[src/rtl/vga_pkg.sv]
// rtl/vga_pkg.sv - shared widths and Bayer matrix for the VGA dither output stage
//
// Contents:
//   IN_W      renderer colour width per channel
//   OUT_W     VGA DAC colour width per channel
//   POS_W     pixel row/column counter width
//   BAYER_4X4 4x4 ordered-dither threshold matrix, indexed [row][col]
package vga_pkg;

    localparam int IN_W  = 8;
    localparam int OUT_W = 3;
    localparam int POS_W = 10;

    localparam logic [3:0] BAYER_4X4 [0:3][0:3] = '{
        '{4'd0,  4'd8,  4'd2,  4'd10},
        '{4'd12, 4'd4,  4'd14, 4'd6},
        '{4'd3,  4'd11, 4'd1,  4'd9},
        '{4'd15, 4'd7,  4'd13, 4'd5}
    };

endpackage

[src/rtl/dither_quantize.sv]
// rtl/dither_quantize.sv - combinational 8->3 bit colour quantiser with ordered dither
//
// Ports:
//   c        in   IN_W   colour channel value
//   b        in   4      Bayer threshold for this pixel
//   en       in   1      1 = add dither before truncation, 0 = plain truncation
//   visible  in   1      0 forces the output to black
//   q        out  OUT_W  quantised channel
module dither_quantize
    import vga_pkg::*;
(
    input  logic [IN_W-1:0]  c,
    input  logic [3:0]       b,
    input  logic             en,
    input  logic             visible,
    output logic [OUT_W-1:0] q
);

    // Threshold is scaled by 2 so the 16 matrix levels span one 32-code output step.
    logic [IN_W:0] sum;

    assign sum = {1'b0, c} + {4'b0000, b, 1'b0};

    always_comb begin
        q = '0;
        if (!visible) begin
            q = '0;
        end else if (!en) begin
            q = c[IN_W-1 -: OUT_W];
        end else if (sum[IN_W]) begin
            // Bright colours would otherwise wrap to black.
            q = '1;
        end else begin
            q = sum[IN_W-1 -: OUT_W];
        end
    end

endmodule

[src/rtl/vga_dither_output.sv]
// rtl/vga_dither_output.sv - two-stage VGA output pipeline with 4x4 ordered dither and blanking
//
// Ports:
//   i_clk, i_rst_n               pixel clock, async active-low reset
//   i_hsync, i_vsync             syncs from the sync generator
//   i_vblank                     vertical blank, rising edge starts a new frame
//   i_visible                    pixel lies in the active area
//   i_hpos, i_vpos               pixel column / row
//   i_r, i_g, i_b                renderer colour, 8 bits per channel
//   i_dither_en                  1 = dither, 0 = truncate to [7:5]
//   o_vga_hsync, o_vga_vsync     syncs delayed to match the colour path
//   o_vga_r, o_vga_g, o_vga_b    quantised colour, 3 bits per channel
module vga_dither_output
    import vga_pkg::*;
#(
    parameter int   TEMPORAL  = 1,
    parameter logic SYNC_IDLE = 1'b1,
    parameter int   LATENCY   = 2
) (
    input  logic             i_clk,
    input  logic             i_rst_n,
    input  logic             i_hsync,
    input  logic             i_vsync,
    input  logic             i_vblank,
    input  logic             i_visible,
    input  logic [POS_W-1:0] i_hpos,
    input  logic [POS_W-1:0] i_vpos,
    input  logic [IN_W-1:0]  i_r,
    input  logic [IN_W-1:0]  i_g,
    input  logic [IN_W-1:0]  i_b,
    input  logic             i_dither_en,
    output logic             o_vga_hsync,
    output logic             o_vga_vsync,
    output logic [OUT_W-1:0] o_vga_r,
    output logic [OUT_W-1:0] o_vga_g,
    output logic [OUT_W-1:0] o_vga_b
);

    // The pipeline below is hard-wired to two register stages.
    if (LATENCY != 2) begin : g_latency_check
        $error("vga_dither_output: LATENCY must be 2");
    end

    // Frame offset: rotates the matrix diagonally once per frame so the
    // dither pattern does not sit still on static images.
    logic       vblank_d;
    logic [1:0] frame_ofs;

    always_ff @(posedge i_clk or negedge i_rst_n) begin
        if (!i_rst_n) begin
            vblank_d  <= 1'b0;
            frame_ofs <= 2'd0;
        end else begin
            vblank_d <= i_vblank;
            if ((TEMPORAL != 0) && i_vblank && !vblank_d) begin
                frame_ofs <= frame_ofs + 2'd1;
            end
        end
    end

    // Stage 1: matrix lookup plus registered copies of everything that
    // must stay aligned with it.
    logic [1:0] mat_row;
    logic [1:0] mat_col;

    assign mat_row = i_vpos[1:0] + frame_ofs;
    assign mat_col = i_hpos[1:0] + frame_ofs;

    logic            s1_hsync;
    logic            s1_vsync;
    logic            s1_visible;
    logic            s1_dither_en;
    logic [IN_W-1:0] s1_r;
    logic [IN_W-1:0] s1_g;
    logic [IN_W-1:0] s1_b;
    logic [3:0]      s1_thresh;

    // Stage-1 syncs reset to the idle level too, so no active sync pulse
    // leaks out in the first clock after reset release.
    always_ff @(posedge i_clk or negedge i_rst_n) begin
        if (!i_rst_n) begin
            s1_hsync     <= SYNC_IDLE;
            s1_vsync     <= SYNC_IDLE;
            s1_visible   <= 1'b0;
            s1_dither_en <= 1'b0;
            s1_r         <= '0;
            s1_g         <= '0;
            s1_b         <= '0;
            s1_thresh    <= '0;
        end else begin
            s1_hsync     <= i_hsync;
            s1_vsync     <= i_vsync;
            s1_visible   <= i_visible;
            s1_dither_en <= i_dither_en;
            s1_r         <= i_r;
            s1_g         <= i_g;
            s1_b         <= i_b;
            s1_thresh    <= BAYER_4X4[mat_row][mat_col];
        end
    end

    // Stage 2: quantise and register straight onto the pins.
    logic [OUT_W-1:0] q_r;
    logic [OUT_W-1:0] q_g;
    logic [OUT_W-1:0] q_b;

    dither_quantize u_quant_r (
        .c       (s1_r),
        .b       (s1_thresh),
        .en      (s1_dither_en),
        .visible (s1_visible),
        .q       (q_r)
    );

    dither_quantize u_quant_g (
        .c       (s1_g),
        .b       (s1_thresh),
        .en      (s1_dither_en),
        .visible (s1_visible),
        .q       (q_g)
    );

    dither_quantize u_quant_b (
        .c       (s1_b),
        .b       (s1_thresh),
        .en      (s1_dither_en),
        .visible (s1_visible),
        .q       (q_b)
    );

    always_ff @(posedge i_clk or negedge i_rst_n) begin
        if (!i_rst_n) begin
            o_vga_hsync <= SYNC_IDLE;
            o_vga_vsync <= SYNC_IDLE;
            o_vga_r     <= '0;
            o_vga_g     <= '0;
            o_vga_b     <= '0;
        end else begin
            o_vga_hsync <= s1_hsync;
            o_vga_vsync <= s1_vsync;
            o_vga_r     <= q_r;
            o_vga_g     <= q_g;
            o_vga_b     <= q_b;
        end
    end

endmodule

[config.mk]
export PLATFORM = asap7
export DESIGN_NAME = vga_dither_output
export DESIGN_NICKNAME = d
export VERILOG_FILES = /design/src/rtl/vga_pkg.sv /design/src/rtl/dither_quantize.sv /design/src/rtl/vga_dither_output.sv
export SDC_FILE = /design/constraint.sdc
export NUM_CORES = 1
export LEC_CHECK = 0
export ABC_AREA = 1
export BUFFER_PORTS_ARGS = -buffer_cell BUFx2_ASAP7_75t_R
export CAP_MARGIN = 20
export CORE_MARGIN = 2
export CORE_UTILIZATION = 35
export CORNER = BC
export DETAILED_ROUTE_END_ITERATION = 7
export HOLD_SLACK_MARGIN = 8.0
export SYNTH_ARGS = -nofsm -noshare
export SYNTH_HDL_FRONTEND = slang
export SYNTH_SLANG_ARGS = --single-unit
[constraint.sdc]
# times in ps, capacitances in fF
create_clock -name i_clk -period 500 [get_ports i_clk]
set_clock_uncertainty 20 [all_clocks]
set_input_delay 50 -clock i_clk [delete_from_list [all_inputs] [get_ports i_clk]]
set_output_delay 50 -clock i_clk [all_outputs]
set_load 1 [all_outputs]
==> flow_summary.toml, run 1 <==
[clocking]
h-tree-depth = 2
cts_setup_buffers = 0
cts_root_buffer = "BUFx2"
cts_made_buffers = 5
cts_hold_buf = 74
cts_resized = 0
numClockSinks = 43
clk_path_buf_depth = 2
clk_latency_ps = 41
cts_tree = "done"
clk_pin_slew_ps = 32

[yosys]
synthXorXnorAreaFrac_pct = 6.40
syn_inst = 168
synth_area_um2 = 28.0
async_flop_share_pct = 100
post-synth-top-count-cell = "DFFASRHQNx1"
synth_comb_area_leader = "simple AND/OR/NAND/NOR gates"
synth_top_cells_by_area = "DFFASRHQNx1 58%, NAND2x1 8.1%, NOR2x1 7.8%"
synth-simple-area-share_pct = 18.7
syn_area_per_cell_um2 = 0.167
synthDistinctLibCells = 19
ys_warn_count = 1
synth_compound_area_share_pct = 10.5
synthFlopType = "DFFASRHQNx1"
synth_seq_cells = 43
synth_top_area_share_pct = 58.2
yosysSeqAreaShare_pct = 58.2
synth_fa_ha_area_share_pct = 0
yosysTopAreaCell = "DFFASRHQNx1"
ys_top_cells_by_count = "43 x DFFASRHQNx1, 26 x INVx1, 26 x NAND2x1"

[route]
firstDrtPassIters = 3
wl_m4_um = 53
via_per_inst = 4.65
drc = 0
wl_m2_um = 153
post_drt_wl_per_cell_um = 1.17
final_antenna_net_count = 0
drt_iter0_drc = 25
wirelength_um = 462
wl_m3_um = 224
routed.top_layer = "M5"
num_vias = 1842

[timing]
worst_pin_slew_ps = 148
finalMaxSlewViolations = 0
setup_viol = 0
finalHoldViolations = 0
fmax_mhz = 4810
relSlewSlack_pct = 53.7
rsz0062_at_grt = "false"
fin_crit_sh_pct = 41.6
whs_ps = 9.46
finalSetupTns_ps = 0
fin_crit_ps = 208

[setup_path]
critPathCaptureType = "register"
crit_arrival_ps = 215
startpoint_type = "register"
crit_fanout = 8
r2r-start = "s1_thresh[2]"
crit_required_ps = 507
rr_worst_depth = 6
reg2reg_slack_ps = 292
worstSetupPathType = "reg -> reg"
r2r-end = "o_vga_g[0]"
startpoint = "s1_thresh[2]"

[power]
power_frac_comb_pct = 34.5
pwr-share-seq_pct = 43.6
power_leakage_nw = 18.0
p_sw_share_pct = 35.7
p_switching_mw = 0.122
p_int_mw = 0.220
power.density_nw_per_um2 = 8440
ir_worst_vdd_mv = 2.00
power_frac_clock_pct = 21.8

[placed_design]
hpwl_um = 341
gp_congestion = 0.523
port_buffers = 42

[die]
rows = 32
io_pins = 62
die_area_um2 = 168
start_util_pct = 36.6
die_w_um = 12.9
die_y_um = 12.9
core_um2 = 76.5

[global_routing]
grtUsageTotal_pct = 3.58
grt_remaining_overflow = 0
grt_pass1_wl_um = 786
grt_max_degree = 44
grt_pass1_vias = 1883

[run_status]
status = "completed"

[final_layout]
n_fill_cell = 410
syn2layout_area_growth_pct = 45.0
diodes = 0
nets = 382
drive_gt1_share_pct = 42.8

[worst_hold_path]
hp-class = "in -> async"

[run]
cap_violations = 0
registers in the layout (all words and copies together), names as in the netlist, 2 cells and up:
signal	count
frame_ofs	2
o_vga_b	3
o_vga_g	3
o_vga_r	3
s1_b	7
s1_g	7
s1_r	7
s1_thresh	4
metrics by stage:
| stage | area (µm²) | utilization [%] | worst slack (ps) | instances | total power [mW] |
|---|---|---|---|---|---|
| finish | 40.6 | 53.1 | 292 | 396 | 0.343 |
| global route | 40.6 | 53.1 | 284 | 396 | 0.356 |
| CTS | 40.4 | 52.8 | 291 | 393 | 0.346 |
| detailed placement | 34.2 | 44.7 | 298 | 311 | 0.259 |
| global placement | 34.2 | 44.7 | 300 | 311 | 0.258 |
| floorplan | 29.9 | - | 326 | 210 | 0.249 |
worst max path at each step:
stage | endpoint | slack, ps
after floorplan | o_vga_g[0] | 326
final | o_vga_g[0] | 292
after global placement | o_vga_g[0] | 300
after detailed placement | o_vga_g[0] | 298
after global routing | o_vga_g[0] | 284
after CTS | o_vga_g[0] | 291
worst max-delay path, cell delays in order, from the launching register on:
cell	delay (ps)
DFFASRHQNx1	75
XOR2x1	27
NAND2x1	13
OAI21x1	20
NAND2x2	15
OAI21x1	12
NOR2x2	8
power groups by stage:
stage | Clock, mW | Sequential (mW) | Combinational (mW)
after global routing | 0.0797 | 0.152 | 0.125
after CTS | 0.0769 | 0.150 | 0.119
after floorplan | 0 | 0.139 | 0.110
final | 0.0749 | 0.150 | 0.118
after detailed placement | 0 | 0.153 | 0.106
after global placement | 0 | 0.153 | 0.105
area by class of cell:
class	count	area, µm²	share of cell area (%)
Clock buffer	6	0.598	1.47
Clock inverter	2	0.175	0.431
Inverter	26	1.14	2.80
Multi-Input combinational cell	93	9.99	24.6
Sequential cell	43	16.3	40.1
Tap cell	64	1.87	4.59
Tie cell	43	1.88	4.63
Timing Repair Buffer	119	8.68	21.4
per-layer routing:
metal	global-route usage [%]	vias to the layer above
M1	-	780
M2	6.36	978
M3	7.21	62
M4	2.38	22
M5	1.66	0
M6	0	0
M7	0	-
placed cells by master, fill, tap and decap left out:
master	instances
OA21x2	2
BUFx2	124
NAND3x1	2
AOI21x1	12
OAI22x1	2
XOR2x2	7
XOR2x1	2
INVx1	26
AND2x2	2
DFFASRHQNx1	43
OAI21x1	9
NOR2x1	25
NAND2x1	26
INVx5	1
NAND2x2	1
TIEHIx1	43
BUFx12	1
XNOR2x2	2
NOR2x2	1
INVx3	1
cell families (layout without fill, tap and decap cells):
group / count (synthesis) / in the layout
other cells: 1 / 43
simple gates: 57 / 57
compound gates: 25 / 25
xor+xnor: 11 / 11
flops: 43 / 43
buf+inv: 31 / 153
Note: power is estimated with default switching activity, not from simulation.
==> inputs of run 2 (changes only) <==
- ABC_AREA: 1 -> 0
- clock period: 500 -> 190 ps (I/O delays scaled with it)
==> flow_summary.toml, run 2 <==
[setup_path]
cpLargestDelayFamily = "compound AO/OA/AOI/OAI gates"
crit_required_ps = 197
crit_buf_inv = 1
crit_path_max_incr_delay_ps = 50
cp_cell_sequence = "BUFx3 > OA22x2 > OA222x2 > OR5x1 > AOI21x1"
crit_slowest_cell = "DFFASRHQNx1"
critPathCaptureType = "register"
crit_arrival_ps = 199
worstSetupPathType = "reg -> reg"
startpoint_type = "register"
crit_fanout = 4
reg2reg_slack_ps = -2

[yosys]
yosysTopAreaCell = "DFFASRHQNx1"
synth_seq_cells = 43
synth_area_um2 = 25.2
yosysSeqAreaShare_pct = 64.7
ys_warn_count = 1
synthFlopType = "DFFASRHQNx1"
async_flop_share_pct = 100
synth_top_cells_by_area = "DFFASRHQNx1 65%, INVx1 3.5%, XNOR2x2 3.2%"
syn_inst = 128
syn_area_per_cell_um2 = 0.197
synth_top_area_share_pct = 64.7
post-synth-top-count-cell = "DFFASRHQNx1"
ys_top_cells_by_count = "43 x DFFASRHQNx1, 20 x INVx1, 7 x AND2x2"
synthDistinctLibCells = 28

[clocking]
clk_latency_ps = 42
cts_root_buffer = "BUFx2"
cts_tree = "done"
clk_path_buf_depth = 2
numClockSinks = 43
clk_pin_slew_ps = 34
h-tree-depth = 2
cts_made_buffers = 5

[timing]
relSlewSlack_pct = 69.5
rsz0062_at_grt = "true"
finalHoldViolations = 0
setup_viol = 6
fin_crit_sh_pct = 101
finalSetupTns_ps = -7.99
finalMaxSlewViolations = 0
fin_crit_ps = 192
fmax_mhz = 5210
worst_pin_slew_ps = 97.5
fin_ws_ps = -2.05

[power]
power_leakage_nw = 19.9
total_power_mw = 0.769
ir_worst_vdd_mv = 4.23
power.density_nw_per_um2 = 17400

[final_layout]
syn2layout_area_growth_pct = 75.2
final_common_cell = "BUFx2"
layout_common_cells = "196 x BUFx2, 43 x DFFASRHQNx1, 43 x TIEHIx1, 20 x INVx1, 8 x BUFx3"
diodes = 0
nets = 426
final_area_um2 = 44.1
drive_gt1_share_pct = 63.3
reg.largest.list = "s1_b (7), s1_g (7), s1_r (7)"
n_fill_cell = 358

[die]
die_y_um = 12.5
die_area_um2 = 156
rows = 30
start_util_pct = 36.9
die_w_um = 12.5
io_pins = 62
core_um2 = 68.2

[global_routing]
grt_pass1_wl_um = 862
grt_pass1_vias = 1977
grt_remaining_overflow = 0
grtUsageTotal_pct = 4.22
grt_max_degree = 28

[placed_design]
hpwl_um = 346
dp_worst_setup_slack_ps = -3.60
dpl_cell_area_um2 = 32.3
port_buffers = 42
gp_congestion = 0.519

[run_status]
status = "finished with violations"
violations = "negative setup slack"

[route]
drt_iter0_drc = 89
drc = 0
via_per_inst = 4.85
post_drt_wl_per_cell_um = 1.25
final_antenna_net_count = 0
wirelength_um = 543
firstDrtPassIters = 4
num_vias = 2116

[worst_hold_path]
hp-class = "in -> reg"

[run]
cap_violations = 0
-- run 2: layout make-up --
type / count / area, µm² / share of cell area (%)
multi-input combinational: 62 / 7.81 / 17.7
sequential: 43 / 16.3 / 36.9
clock inverter: 2 / 0.190 / 0.430
tie: 43 / 1.88 / 4.26
timing repair buffer: 200 / 14.8 / 33.5
tap: 60 / 1.75 / 3.97
inverter: 20 / 0.875 / 1.98
clock buffer: 6 / 0.539 / 1.22
-- run 2: final timing paths --
kind,startpoint,to,depth (start not counted)
worst max-delay path,s1_thresh[1],o_vga_b[2],5
worst min-delay path,i_hsync,s1_hsync,6
worst max register to register,s1_thresh[1],o_vga_b[2],5
worst min register to register,s1_hsync,o_vga_hsync,1
max in group asynchronous,i_rst_n,s1_vsync,6
min in group asynchronous,i_rst_n,o_vga_b[1],7
-- run 2: what timing repair did --
action,CTS,global route
setup buffers,3,0
gates resized for setup,1,0
hold buffers,103,46
endpoints found under the hold margin,75,16
pin swaps,5,13
endpoints found under the setup margin,8,9
-- run 2: tightest hold or removal path, delay by kind of cell --
family	cells	cell delay, ps
buf+inv	6	70
-- run 2: layer usage --
| layer | vias to the layer above | track usage (%) | routed length [µm] |
|---|---|---|---|
| M7 | - | 0 | 0 |
| M6 | 0 | 0 | 0 |
| M5 | 0 | 1.47 | 27 |
| M4 | 21 | 2.71 | 56 |
| M3 | 76 | 8.85 | 277 |
| M2 | 1140 | 7.59 | 182 |
| M1 | 879 | - | - |
-- run 2: kinds of logic (layout without fill, tap and decap cells) --
kind of cell / after synthesis / in the layout / share of synthesized area (%)
AO/OA/AOI/OAI: 25 / 25 / 13.8
buffers and inverters: 22 / 228 / 4.11
other: 1 / 43 / 0.174
XOR/XNOR: 9 / 9 / 5.85
AND/OR/NAND/NOR: 28 / 28 / 11.3
flip-flops: 43 / 43 / 64.7
-- run 2: through the flow --
| stage | instances | hold slack [ps] | util, % |
|---|---|---|---|
| after global placement | 276 | 0.0782 | 47.3 |
| after global routing | 436 | 9.97 | 64.7 |
| after detailed placement | 276 | 0.151 | 47.3 |
| after floorplan | 170 | -26.8 | - |
| after CTS | 390 | -23.0 | 59.7 |
| final | 436 | 10.7 | 64.7 |
-- run 2: where the power goes --
| part | leakage (nW) | switching, mW | total [mW] | internal [mW] |
|---|---|---|---|---|
| logic | 14.3 | 0.0903 | 0.247 | 0.156 |
| clock network | 0.516 | 0.119 | 0.187 | 0.0679 |
| registers | 5.05 | 0.0267 | 0.335 | 0.308 |
| total | 19.9 | 0.236 | 0.769 | 0.533 |
==> inputs of run 3 (changes only) <==
- MAX_ROUTING_LAYER: not set -> M5
==> flow_summary.toml, run 3 (synthesized netlist as in run 2, its figures left out) <==
[run_status]
violations = "negative setup slack"
status = "finished with violations"

[power]
p_switching_mw = 0.233
ir_worst_vdd_mv = 5.22
power_leakage_nw = 20.0
pwr-share-seq_pct = 43.1
power_frac_clock_pct = 25.0
p_int_mw = 0.544
power.density_nw_per_um2 = 17600
p_sw_share_pct = 30.0
total_power_mw = 0.776
power_frac_comb_pct = 31.9

[timing]
fin_crit_ps = 193
finalHoldViolations = 0
fmax_mhz = 5190
fin_crit_sh_pct = 101
rsz0062_at_grt = "true"
worst_pin_slew_ps = 94.2
fin_ws_ps = -2.67
relSlewSlack_pct = 70.6
finalMaxSlewViolations = 0
setup_viol = 5

[route]
via_per_inst = 4.82
post_drt_wl_per_cell_um = 1.28
wirelength_um = 558
final_antenna_net_count = 0
wl_m4_um = 57
drt_iter0_drc = 51
wl_m2_um = 186
num_vias = 2101
wl_m3_um = 284
drc = 0
firstDrtPassIters = 4

[global_routing]
grt_util_m4_pct = 2.63
grt_remaining_overflow = 0
grt_max_degree = 28
grt_pass1_vias = 1893
grt_pass1_wl_um = 843
grtUsagem2_pct = 7.79
grtUsageTotal_pct = 5.53
top_usage_layer = "M3"
grt_use_m3_pct = 8.69

[setup_path]
crit_arrival_ps = 199
crit_fanout = 6
startpoint_type = "register"
worstSetupPathType = "reg -> reg"
critPathCaptureType = "register"
crit_required_ps = 196

[die]
die_y_um = 12.5
start_util_pct = 36.9
die_w_um = 12.5
die_area_um2 = 156
rows = 30
core_um2 = 68.2
io_pins = 62

[placed_design]
dp_worst_setup_slack_ps = -4.09
hpwl_um = 346
port_buffers = 42
gp_congestion = 0.562

[final_layout]
reg.largest.list = "s1_b (7), s1_g (7), s1_r (7)"
layout_common_cells = "196 x BUFx2, 43 x DFFASRHQNx1, 43 x TIEHIx1, 20 x INVx1, 8 x BUFx3"
nets = 426
final_common_cell = "BUFx2"
diodes = 0
drive_gt1_share_pct = 63.3
syn2layout_area_growth_pct = 75.4

[clocking]
cts_tree = "done"
clk_path_buf_depth = 2
numClockSinks = 43
cts_made_buffers = 5
clk_latency_ps = 41
h-tree-depth = 2
cts_root_buffer = "BUFx2"
clk_pin_slew_ps = 31

[worst_hold_path]
hp-class = "in -> reg"

[run]
cap_violations = 0
[run 3: cell types whose count changed in the layout (fill, tap and decap cells not counted)]
cell / before / now
INVx4: 1 / 2
BUFx8: 1 / 0
INVx5: 1 / 0
BUFx12: 0 / 1
[run 3: worst max-delay path, stage by stage (launching register included)]
cell and delay (ps):
DFFASRHQNx1 60, OA211x2 36, AO21x2 22, OR4x1 27, AOI221x1 12
[run 3: worst paths after layout]
kind	start	to	slack (ps)	cells after the start
max	s1_thresh[2]	o_vga_b[1]	-3	4
min	i_vpos[0]	s1_thresh[3]	11	5
max reg2reg	s1_thresh[2]	o_vga_b[1]	-3	4
min reg2reg	s1_vsync	o_vga_vsync	12	1
max in group asynchronous	i_rst_n	s1_vsync	78	6
min in group asynchronous	i_rst_n	s1_visible	20	7
[run 3: layout make-up]
| cell class | count | area [µm²] |
|---|---|---|
| Fill cell | 340 | 24.1 |
| Sequential cell | 43 | 16.3 |
| Timing Repair Buffer | 200 | 14.8 |
| Multi-Input combinational cell | 62 | 7.81 |
| Tie cell | 43 | 1.88 |
| Tap cell | 60 | 1.75 |
| Inverter | 20 | 0.875 |
| Clock buffer | 6 | 0.598 |
| Clock inverter | 2 | 0.175 |
[run 3: power by group through the flow]
stage          Sequential (mW)  Clock [mW]  Combinational, mW
4_1_cts                  0.335       0.198              0.225
5_1_grt                  0.337       0.207              0.259
3_5_place_dp             0.346           0              0.167
3_3_place_gp             0.345           0              0.166
2_1_floorplan            0.343           0              0.122
6_report                 0.335       0.194              0.247
[run 3: what timing repair did]
item	CTS	global route
hold buffers	103	46
setup buffers	3	0
pin swaps	5	11
gates resized for setup	1	0
endpoints found under the setup margin	7	8
hold endpoints to repair	75	16
gates cloned	0	0
[run 3: per-layer routing]
metal / vias up / share of wire, %
M7: - / 0
M6: 0 / 0
M5: 0 / 5.2
M4: 22 / 10
M3: 79 / 51
M2: 1121 / 33
M1: 879 / -
[run 3: per-stage QoR]
stage | setup TNS (ps) | hold slack, ps | std cells | cell area [µm²] | utilization (%)
global placement | -7.06 | 0.0846 | 276 | 32.3 | 47.3
finish | -9.04 | 11.5 | 436 | 44.2 | 64.7
detailed placement | -8.23 | 0.157 | 276 | 32.3 | 47.3
CTS | -20.8 | -22.2 | 390 | 40.8 | 59.8
global route | -32.7 | 10.5 | 436 | 44.2 | 64.7
floorplan | 0 | -26.8 | 170 | 27.0 | -
